==> src/rtl/ddr_rd_bw_sched.sv <==
// Sequencer for the DDR bandwidth test: issues a programmed series of single-burst reads
// through the burst reader's START/IDLE handshake and counts AXIS beats and elapsed cycles.
module ddr_rd_bw_sched #(
    parameter int DATA_WIDTH = 64,
    parameter int CNT_WIDTH  = 32
) (
    input  logic                  clk,
    input  logic                  rstn,
    input  logic                  CTRL_START,
    input  logic [31:0]           CTRL_BASE,
    input  logic [31:0]           CTRL_LEN,
    input  logic [31:0]           CTRL_NBURST,
    input  logic [31:0]           CTRL_STRIDE,
    output logic                  STAT_BUSY,
    output logic                  STAT_DONE,
    output logic [1:0]            STAT_ERR,
    output logic [CNT_WIDTH-1:0]  STAT_CYCLES,
    output logic [CNT_WIDTH-1:0]  STAT_BEATS,
    output logic                  rd_start,
    output logic [31:0]           rd_addr,
    output logic [31:0]           rd_len,
    input  logic                  rd_idle,
    input  logic                  s_axis_tvalid,
    input  logic [DATA_WIDTH-1:0] s_axis_tdata,
    output logic                  s_axis_tready
);
    localparam int BPB = DATA_WIDTH / 8;

    typedef enum logic [2:0] {IDLE, CHECK, ISSUE, WAIT_ACK, WAIT_DONE, NEXT} state_t;

    state_t                 state_reg, state_next;
    logic                   start_d_reg;
    logic [31:0]            len_reg, len_next;
    logic [31:0]            remaining_reg, remaining_next;
    logic [31:0]            stride_reg, stride_next;
    logic [31:0]            addr_reg, addr_next;
    logic                   first_reg, first_next;
    logic                   counting_reg, counting_next;
    logic                   busy_reg, busy_next;
    logic                   done_reg, done_next;
    logic [1:0]             err_reg, err_next;
    logic [CNT_WIDTH-1:0]   cycles_reg, cycles_next;
    logic [CNT_WIDTH-1:0]   beats_reg, beats_next;
    logic                   rd_start_reg, rd_start_next;
    logic [31:0]            rd_addr_reg, rd_addr_next;
    logic [31:0]            rd_len_reg, rd_len_next;

    logic                   start_edge;
    logic                   clear;
    logic                   beat;
    logic [47:0]            end_addr;
    logic                   tdata_unused;

    assign tdata_unused  = ^s_axis_tdata;
    assign s_axis_tready = rstn;
    assign beat          = s_axis_tvalid & s_axis_tready;
    assign start_edge    = CTRL_START & ~start_d_reg;
    // Only meaningful once LEN has passed the range check in the same cycle.
    assign end_addr      = 48'(addr_reg[11:0]) + 48'(len_reg) * 48'(BPB);

    always_comb begin
        state_next     = state_reg;
        len_next       = len_reg;
        remaining_next = remaining_reg;
        stride_next    = stride_reg;
        addr_next      = addr_reg;
        first_next     = first_reg;
        counting_next  = counting_reg;
        busy_next      = busy_reg;
        done_next      = done_reg;
        err_next       = err_reg;
        rd_start_next  = rd_start_reg;
        rd_addr_next   = rd_addr_reg;
        rd_len_next    = rd_len_reg;
        clear          = 1'b0;

        case (state_reg)
            IDLE: begin
                if (start_edge) begin
                    len_next       = CTRL_LEN;
                    remaining_next = CTRL_NBURST;
                    stride_next    = CTRL_STRIDE;
                    addr_next      = CTRL_BASE;
                    first_next     = 1'b1;
                    busy_next      = 1'b1;
                    done_next      = 1'b0;
                    err_next       = 2'd0;
                    clear          = 1'b1;
                    state_next     = CHECK;
                end
            end
            CHECK: begin
                if (len_reg == 32'd0 || len_reg > 32'd256 || remaining_reg == 32'd0) begin
                    err_next      = 2'd1;
                    busy_next     = 1'b0;
                    counting_next = 1'b0;
                    state_next    = IDLE;
                end else if (end_addr > 48'd4096) begin
                    err_next      = 2'd2;
                    busy_next     = 1'b0;
                    counting_next = 1'b0;
                    state_next    = IDLE;
                end else begin
                    state_next = ISSUE;
                end
            end
            ISSUE: begin
                // The reader must be idle before the very first start of a run.
                if (!first_reg || rd_idle) begin
                    rd_addr_next  = addr_reg;
                    rd_len_next   = len_reg;
                    rd_start_next = 1'b1;
                    first_next    = 1'b0;
                    if (first_reg) begin
                        counting_next = 1'b1;
                    end
                    state_next = WAIT_ACK;
                end
            end
            WAIT_ACK: begin
                if (!rd_idle) begin
                    rd_start_next = 1'b0;
                    state_next    = WAIT_DONE;
                end
            end
            WAIT_DONE: begin
                if (rd_idle) begin
                    if (remaining_reg == 32'd1) begin
                        counting_next = 1'b0;
                    end
                    state_next = NEXT;
                end
            end
            NEXT: begin
                remaining_next = remaining_reg - 32'd1;
                if (remaining_reg == 32'd1) begin
                    done_next  = 1'b1;
                    busy_next  = 1'b0;
                    state_next = IDLE;
                end else begin
                    addr_next  = addr_reg + stride_reg;
                    state_next = CHECK;
                end
            end
            default: state_next = IDLE;
        endcase

        cycles_next = cycles_reg;
        if (clear) begin
            cycles_next = '0;
        end else if (counting_reg && cycles_reg != '1) begin
            cycles_next = cycles_reg + 1'b1;
        end

        // A run-start clear takes priority over a beat in the same cycle.
        beats_next = beats_reg;
        if (clear) begin
            beats_next = '0;
        end else if (beat && beats_reg != '1) begin
            beats_next = beats_reg + 1'b1;
        end
    end

    always_ff @(posedge clk or negedge rstn) begin
        if (!rstn) begin
            state_reg     <= IDLE;
            start_d_reg   <= 1'b0;
            len_reg       <= '0;
            remaining_reg <= '0;
            stride_reg    <= '0;
            addr_reg      <= '0;
            first_reg     <= 1'b0;
            counting_reg  <= 1'b0;
            busy_reg      <= 1'b0;
            done_reg      <= 1'b0;
            err_reg       <= '0;
            cycles_reg    <= '0;
            beats_reg     <= '0;
            rd_start_reg  <= 1'b0;
            rd_addr_reg   <= '0;
            rd_len_reg    <= '0;
        end else begin
            state_reg     <= state_next;
            start_d_reg   <= CTRL_START;
            len_reg       <= len_next;
            remaining_reg <= remaining_next;
            stride_reg    <= stride_next;
            addr_reg      <= addr_next;
            first_reg     <= first_next;
            counting_reg  <= counting_next;
            busy_reg      <= busy_next;
            done_reg      <= done_next;
            err_reg       <= err_next;
            cycles_reg    <= cycles_next;
            beats_reg     <= beats_next;
            rd_start_reg  <= rd_start_next;
            rd_addr_reg   <= rd_addr_next;
            rd_len_reg    <= rd_len_next;
        end
    end

    assign STAT_BUSY   = busy_reg;
    assign STAT_DONE   = done_reg;
    assign STAT_ERR    = err_reg;
    assign STAT_CYCLES = cycles_reg;
    assign STAT_BEATS  = beats_reg;
    assign rd_start    = rd_start_reg;
    assign rd_addr     = rd_addr_reg;
    assign rd_len      = rd_len_reg;
endmodule

==> config.mk <==
export PLATFORM = ihp-sg13g2
export DESIGN_NAME = ddr_rd_bw_sched
export DESIGN_NICKNAME = d
export VERILOG_FILES = /design/src/rtl/ddr_rd_bw_sched.sv
export SDC_FILE = /design/constraint.sdc
export NUM_CORES = 1
export LEC_CHECK = 0
export BUFFER_PORTS_ARGS = -buffer_cell sg13g2_buf_2
export CELL_PAD_IN_SITES_DETAIL_PLACEMENT = 1
export CELL_PAD_IN_SITES_GLOBAL_PLACEMENT = 1
export CORE_MARGIN = 17
export CORE_UTILIZATION = 44
export CTS_CLUSTER_DIAMETER = 30
export DETAILED_ROUTE_END_ITERATION = 8
export PLACE_DENSITY_LB_ADDON = 0.1
export SLEW_MARGIN = 20
export SYNTH_ARGS = -nofsm -noshare
export SYNTH_HDL_FRONTEND = slang
export SYNTH_SLANG_ARGS = --single-unit
==> constraint.sdc <==
create_clock -name clk -period 2.11 [get_ports clk]
set_clock_uncertainty 0.05 [all_clocks]
set_input_delay 0.3165 -clock clk [delete_from_list [all_inputs] [get_ports clk]]
set_output_delay 0.3165 -clock clk [all_outputs]
set_load 0.02 [all_outputs]
# Yosys cells after proc, flatten, opt, wreduce, memory -nomap -nowiden
# Index checks and enable logic that the tools add are counted.
[totals]
inputBits = 197
wordCells = 111
register_bits = 267
output_inout_bits = 134
[classes]
n_mux = 40
magnitude_cmp = 2
n_addsub = 5
eq_ne = 17
n_reduce_logical = 28
bitwise_logic = 3
[ops]
columns = ["cell", "n"]
rows = [
  ["$mux 32", 7],
  ["$pmux 32 s2", 2],
  ["$add 32x1->32 const B", 2],
  ["$logic_not 32->1", 2],
  ["$ne 32x32->1 const B", 2],
  ["$add 12x35->36", 1],
  ["$gt 36x13->1 const B", 1],
  ["$add 32x32->32", 1],
  ["$eq 32x1->1 const B", 1],
  ["$gt 32x9->1 const B", 1],
  ["$sub 32x1->32 const B", 1],
  ["$pmux 3 s6", 1],
  ["$ne 2x2->1 const B", 8],
  ["$mux 1", 15],
  ["$reduce_and 3->1", 5],
  ["$mux 3", 4],
  ["$reduce_bool 2->1", 6],
  ["$mux 2", 5],
  ["$reduce_and 4->1", 2],
  ["$eq 3x2->1 const B", 2],
  ["$eq 3x3->1 const B", 2],
  ["$pmux 1 s2", 3],
  ["$pmux 1 s3", 2],
  ["$reduce_and 2->1", 3],
  ["other kinds (11)", 16],
]

# Longest topological paths before layout
# Gate-level depths: netlist of the first run.
[logic_depth]
depth_word = 5
mapped_depth = 15
ltp_nobuf = 12

# Worst setup path after synthesis of the first run
# No wires, ideal clock.
[synth_path]
kind = "reg2reg"
from = "reg addr_reg[3]"
to = "reg addr_reg[31]"
slack_ps = 166
stages_incl_launch_ff = 14
synth_period_minus_slack_ps = 1944
arrival_ps = 1775
required_ps = 1942
path_buffers = 1
setup_ps = 118
path_cell_list = "dfrbpq_1 -> buf_16 -> a21o_1 -> a221oi_1 -> nor2_2 -> a221oi_1 -> a21o_1 -> and4_2 -> a21oi_1 -> nor3_2 -> a21oi_2 -> o21ai_1 -> a21oi_1 -> mux2_1"
[synth_via]
elab_chain_len = 3
[synth_rtl]
columns = ["element", "line_no", "rtl"]
rows = [
  ["start: declaration", "36", "logic [31:0] addr_reg, addr_next;"],
  ["start signal: assignment", "188", "addr_reg <= addr_next;"],
  ["$add 32x32->32", "141", "addr_next = addr_reg + stride_reg;"],
  ["$mux 32", "136", "if (remaining_reg == 32'd1) begin"],
  ["$pmux 32 s2", "77", "case (state_reg)"],
]
# Every way passes these cells. The select of a mux whose other input is x is not followed.
# A chain may end at the register's enable or synchronous reset.

# Final worst setup path of the first run
[layout_path]
from = "reg addr_reg[0]"
to = "reg addr_reg[25]"
# The elaborated chain is that of the path after synthesis.

==> results of run 1 <==
-- worst register-to-register path: cells and delay by family, from the launching register on --
kind / cells / stage delay (ps)
AO/OA/AOI/OAI: 8 / 1080
buffers and inverters: 1 / 140
flip-flops: 1 / 170
AND/OR/NAND/NOR: 4 / 530
-- final timing paths --
path                                 start              to  cells past startpoint  slack (ps)
hold reg to reg                 rd_addr[9]      rd_addr[9]                      2         230
setup / recovery               addr_reg[0]    addr_reg[25]                     13          10
min in group asynchronous             rstn     rd_addr[18]                      3         430
setup reg to reg               addr_reg[0]    addr_reg[25]                     13          10
hold / removal             CTRL_STRIDE[21]  stride_reg[21]                      3          50
max in group asynchronous             rstn      len_reg[9]                      6         750
-- final cells by class --
cell class              instances  share of cell area (%)
flip-flops and latches        267                   38.91
clock inverters                40                  0.7706
clock buffers                 108                   13.84
multi-input cells            1024                   32.92
repair buffers                495                   12.54
inverters                      63                   1.024
-- what timing repair did --
action,in CTS,in global routing
endpoints found under the hold margin,1,0
setup buffers,18,32
pin swaps,27,45
hold buffers,1,0
endpoints found under the setup margin,10,34
gates resized for setup,18,38
-- where the power goes --
part	internal [uW]	switching, uW
Combinational	2750	3260
Sequential	9420	1100
Clock	7100	2430
Total	19300	6780
-- metal layers --
| metal | part of all wire [%] | vias up | global-route usage [%] |
|---|---|---|---|
| Metal1 | - | 6331 | - |
| Metal4 | 1.2 | 0 | 0.09117 |
| Metal5 | 0 | - | 0 |
| Metal2 | 55 | 5580 | 26.21 |
| Metal3 | 43 | 101 | 16.05 |
-- through the flow --
step,area (sq um),power (uW),setup slack (ps)
4_1_cts,33290,25780,-29.99
3_3_place_gp,28160,15740,-24.96
3_5_place_dp,28160,15970,-76.21
2_1_floorplan,25520,14250,166.4
5_1_grt,33670,27190,-128.2
6_report,33670,26050,14.50
-- cell usage in the layout (no fill, tap or decap), types with 10 or more instances in the layout --
cell	synthesis	routed
xor2_1	52	52
a21o_1	23	23
nand2_1	126	125
a221oi_1	25	25
o21ai_1	145	145
nand3_1	75	75
buf_8	13	14
buf_16	1	97
nor4_1	21	17
xnor2_1	42	42
buf_2	9	295
nand3b_1	10	10
nand2b_1	13	12
inv_2	1	18
buf_1	96	191
or2_1	23	22
a21oi_1	51	40
nor2_1	139	134
a21oi_2	5	16
inv_1	62	83
and2_1	22	17
nand4_1	20	20
mux2_1	106	106
nor2b_1	14	13
dfrbpq_1	267	256
nor3_1	31	29
dfrbpq_2	0	11
a22oi_1	40	40
-- logic make-up (layout without fill, tap and decap cells) --
logic type | count (synthesis) | in the layout | synth area share, %
and+or+nand+nor | 533 | 533 | 18.26
AOI/OAI and AO/OA | 290 | 290 | 11.58
DFF | 267 | 267 | 51.25
buffers and inverters | 185 | 706 | 5.950
muxes | 107 | 107 | 7.614
xor gates and xnor gates | 94 | 94 | 5.346
==> reports/results.ini, run 1 <==
[run_status]
status=finished, violations left
violations=fanout limit

[logic_synthesis]
synthTopCellsByCount=dfrbpq_1 (267), o21ai_1 (145), nor2_1 (139)
yosys_warnings=1
synthesis.nets=1673
synthCells=1476
ys_ff_latch=267
yosys-top-cells-area=dfrbpq_1 (51%), mux2_1 (7.5%), o21ai_1 (5.2%)
synth_top_area_share_pct=51.25
synth_top_cell_by_area=dfrbpq_1
synth_area_per_cell_sq_um=17.29
netlist_area_sq_um=25520
ys_types=41
yosysMostFrequentCell=dfrbpq_1
synthFlopType=dfrbpq_1
ys_seq_area_share_pct=51.25

[drt]
drt_iter0_markers=580
dr_wl_metal4_microns=734
postRouteAntennaNets=0
drc_errors=0
vias=12010
wl_per_cell_microns=30.33
via_per_inst=6.015
wirelength_mm=60.57
wl_metal3_mm=26.26
first_pass_iters=4
drt-metal2-wl_mm=33.58

[clocking]
cts_inserted_buffers=97
path_clk_slew_ps=20
clock-root-buffer=buf_8
insertion_delay_ps=400
numClockSinks=267
cts_max_path_buffers=3
htreeDepth=4
cts_tree=built

[critical_path]
cp_top_family=compound AO/OA/AOI/OAI gates
critical-path-max-stage-delay_ps=230
crit_type=flop to flop
critPathSlowestCell=a221oi_1
crit_required_ps=2330
cp_max_fo=3
cp-start-kind=flop
path_buf_inv=1
cp_cell_sequence=a21o_2, a221oi_1, nor2_2, a221oi_1, buf_2, a21oi_2, a21oi_2, a21oi_2, o21ai_1, and2_2, and4_1, or3_1, a22oi_1
arrival_ps=2310
crit_top_cell=a21oi_2
endpoint_kind=flop

[floorplan]
die_y_microns=274.8
row_count=63
ios=331
dieArea_sq_um=75540
num_tap_cells=0
start_util_pct=44.57
core_sq_um=57270
die_x_microns=274.8

[timing]
fmax_mhz=477.2
grt_setup_unrepaired=true
finalSetupTns_ps=0
hold_violations=0
min_period_ps=2095
timing.hold.ws_ps=47.27
setup_viol_count_final=0
period_share_pct=99.31
drv_fanout=1
tightest_slew_ps=373.0
maxSlewViolCount=0
relSlewSlack_pct=85.12

[global_route]
antenna_found_initial=0
grt_pass1_wl_mm=92.70
grtUsageTotal_pct=10.32
grt_start_max_net_pins=17
grt_overflow=0
grt_pass1_vias=12960

[placement]
place.gp.congestion=0.5196
dp_cells=1803
hpwl_mm=46.45
port_buffers=266

[final_layout]
drive_gt1_share_pct=24.74
fin_cells=1997
fill_cells=3586
num_antenna_cells=0
ff_latch_area_sq_um=13100
final_nets=2145
area_delta_synth_final_pct=31.92
multiInputGateArea_sq_um=11080
fin_util_pct=58.79

[min_path]
hold_path_class=input port to flop

[power]
power.leakage_uw=1.567
power_density_nw_per_um2=773.7
peakVddDrop_uv=21790

[run]
cap_violations=0

(Power assumes the default switching activity.)
==> run 2, diff against run 1 <==
- MAX_ROUTING_LAYER: not set -> Metal4
==> run 2 against run 1 <==
Against the previous run: the run ends with fanout limit, setup timing unresolved; core utilization about the same; clock-buffer cell count did not move; register-to-register slack got worse by 30 ps; sequential power about the same; cell count unchanged; routed wire length rose by 0.12%; via count rose by 0.20%; non-clock buffer count stayed put; combinational power about the same; largest power group unchanged.
==> reports/results.ini, run 2 (synthesized netlist as in run 1, its figures left out) <==
[timing]
fmax_mhz=470.4  ; -1.4%
hold_violations=0  ; unchanged
drv_fanout=1  ; unchanged
maxSlewViolCount=0  ; unchanged
grt_setup_unrepaired=true
setup_viol_count_final=6  ; +6
finalWorstSetupSlack_ps=-15.94  ; -30.44 ps
period_share_pct=100.8  ; +1.4 points
relSlewSlack_pct=84.89  ; -0.23 points
min_period_ps=2126  ; +30.44 ps
tightest_slew_ps=378.7  ; +5.739 ps

[floorplan]
die_y_microns=274.8  ; unchanged
start_util_pct=44.57  ; unchanged
num_tap_cells=0  ; unchanged
core_sq_um=57270  ; unchanged
die_x_microns=274.8  ; unchanged
dieArea_sq_um=75540  ; unchanged
row_count=63  ; unchanged
ios=331  ; unchanged

[placement]
place.gp.congestion=0.6464  ; +24%
place_ws_ps=-76.21  ; unchanged
port_buffers=266  ; unchanged
place_area_sq_um=28160  ; unchanged
dp_cells=1803  ; unchanged
hpwl_mm=46.45  ; unchanged

[run]
cap_violations=0  ; unchanged

[power]
switchingPower_uw=6802  ; +0.24%
p_seq_share_pct=40.3  ; about the same
clkPwrFrac_pct=36.6  ; about the same
p_comb_share_pct=23.1  ; about the same
intPower_uw=19270  ; about the same
p_total_uw=26080  ; about the same
p_sw_share_pct=26.08  ; +0.038 points
power.leakage_uw=1.567  ; about the same
peakVddDrop_uv=15700  ; -28%
power_density_nw_per_um2=774.7  ; +0.12%

[clocking]
clock-root-buffer=buf_8
cts_tree=built
cts_max_path_buffers=3  ; unchanged
insertion_delay_ps=400  ; about the same
cts_inserted_buffers=97  ; unchanged
htreeDepth=4  ; unchanged
path_clk_slew_ps=20  ; about the same
numClockSinks=267  ; unchanged

[global_route]
grtUsagemetal4_pct=0.09117  ; unchanged
use_metal2_pct=26.32  ; +0.11 points
grt_start_max_net_pins=17  ; unchanged
grt_pass1_vias=13030  ; +0.60%
grt.busiest_layer=Metal2
grt_overflow=0  ; unchanged
grtUsageTotal_pct=14.28  ; +4.0 points
gr-usage-metal3_pct=15.97  ; -0.085 points
antenna_found_initial=0  ; unchanged
grt_pass1_wl_mm=92.78  ; about the same

[final_layout]
layout_commonest_cell=buf_2
final_area_sq_um=33660  ; about the same
num_antenna_cells=0  ; unchanged
final_cell_mix=buf_2 (296), dfrbpq_1 (256), buf_1 (191)
area_delta_synth_final_pct=31.88  ; about the same
final_nets=2145  ; unchanged
fin_cells=1997  ; unchanged
drive_gt1_share_pct=24.79  ; +0.050 points
fin_util_pct=58.78  ; about the same

[drt]
wirelength_mm=60.65  ; +0.12%
first_pass_iters=5  ; +1
drt_iter0_markers=553  ; -4.7%
vias=12040  ; +0.20%
postRouteAntennaNets=0  ; unchanged
wl_per_cell_microns=30.37  ; +0.12%
drc_errors=0  ; unchanged
via_per_inst=6.027  ; +0.20%

[run_status]
status=finished, violations left
violations=fanout limit, setup timing

[critical_path]
endpoint_kind=flop
crit_type=flop to flop
cp-start-kind=flop
arrival_ps=2340  ; +30 ps
crit_required_ps=2330  ; about the same
cp_max_fo=3  ; unchanged

[min_path]
hold_path_class=input port to flop

-- run 2: cell count changes in the layout (fill, tap and decap cells not counted) --
| cell | change |
|---|---|
| buf_2 | +1 |
| buf_4 | -1 |
| nor2_1 | -2 |
| nor2_2 | +2 |
| nor4_1 | +1 |
| nor4_2 | -1 |
-- run 2: stage by stage --
stage | hold slack (ps) | TNS, ps
after detailed placement | 227.5 | -290.0
final | 46.02 | -42.08
after CTS | 13.90 | -66.73
after global placement | 220.8 | -48.86
after global routing | 9.604 | -1363
after floorplan | 220.7 | 0
-- run 2: path summary, 6_finish.rpt --
path | from | to | slack, ps | cells past startpoint
setup / recovery | addr_reg[0] | addr_reg[20] | -20 | 13
hold / removal | CTRL_STRIDE[21] | stride_reg[21] | 50 | 3
setup reg to reg | addr_reg[0] | addr_reg[20] | -20 | 13
hold reg to reg | rd_addr[9] | rd_addr[9] | 230 | 2
max in group asynchronous | rstn | len_reg[9] | 760 | 6
min in group asynchronous | rstn | rd_addr[18] | 420 | 3
-- run 2: area by class of cell --
class	instances	area, sq um
clock buffer	108	4659
clock inverter	40	259.5
fill	3583	23610
inverter	63	344.7
multi-input combinational	1024	11080
sequential	267	13100
timing repair buffer	495	4217
-- run 2: power groups by stage --
stage,clock [uW],sequential [uW],combinational [uW]
after floorplan,0,10300,3930
after global placement,0,10500,5270
after detailed placement,0,10500,5450
after CTS,9580,10500,5690
after global routing,9840,10700,6650
final,9530,10500,6030
-- run 2: what timing repair did --
| item | in CTS | in global routing |
|---|---|---|
| resized for setup | 18 | 40 |
| setup buffers | 18 | 32 |
| hold buffers | 1 | 0 |
| setup endpoints to repair | 10 | 35 |
| gates cloned | 0 | 0 |
| pin swaps | 27 | 48 |
| hold endpoints to repair | 1 | 0 |
-- run 2: routing by layer --
metal   vias to the layer above  part of all wire [%]  wire length, microns
Metal3                       93                    43                 26080
Metal4                        0                   1.3                   807
Metal5                        -                     0                     0
Metal1                     6330                     -                     -
Metal2                     5613                    56                 33760
-- run 2: critical path, stage by stage, from the launching register on --
cell and delay (ps):
dfrbpq_1 170, a21o_2 150, a221oi_1 250, nor2_2 130, a221oi_1 230, buf_2 140, a21o_1 120, a221oi_1 60
o21ai_1 160, nand3_1 140, nand2b_2 80, xnor2_1 100, mux2_1 180, nand3_1 30
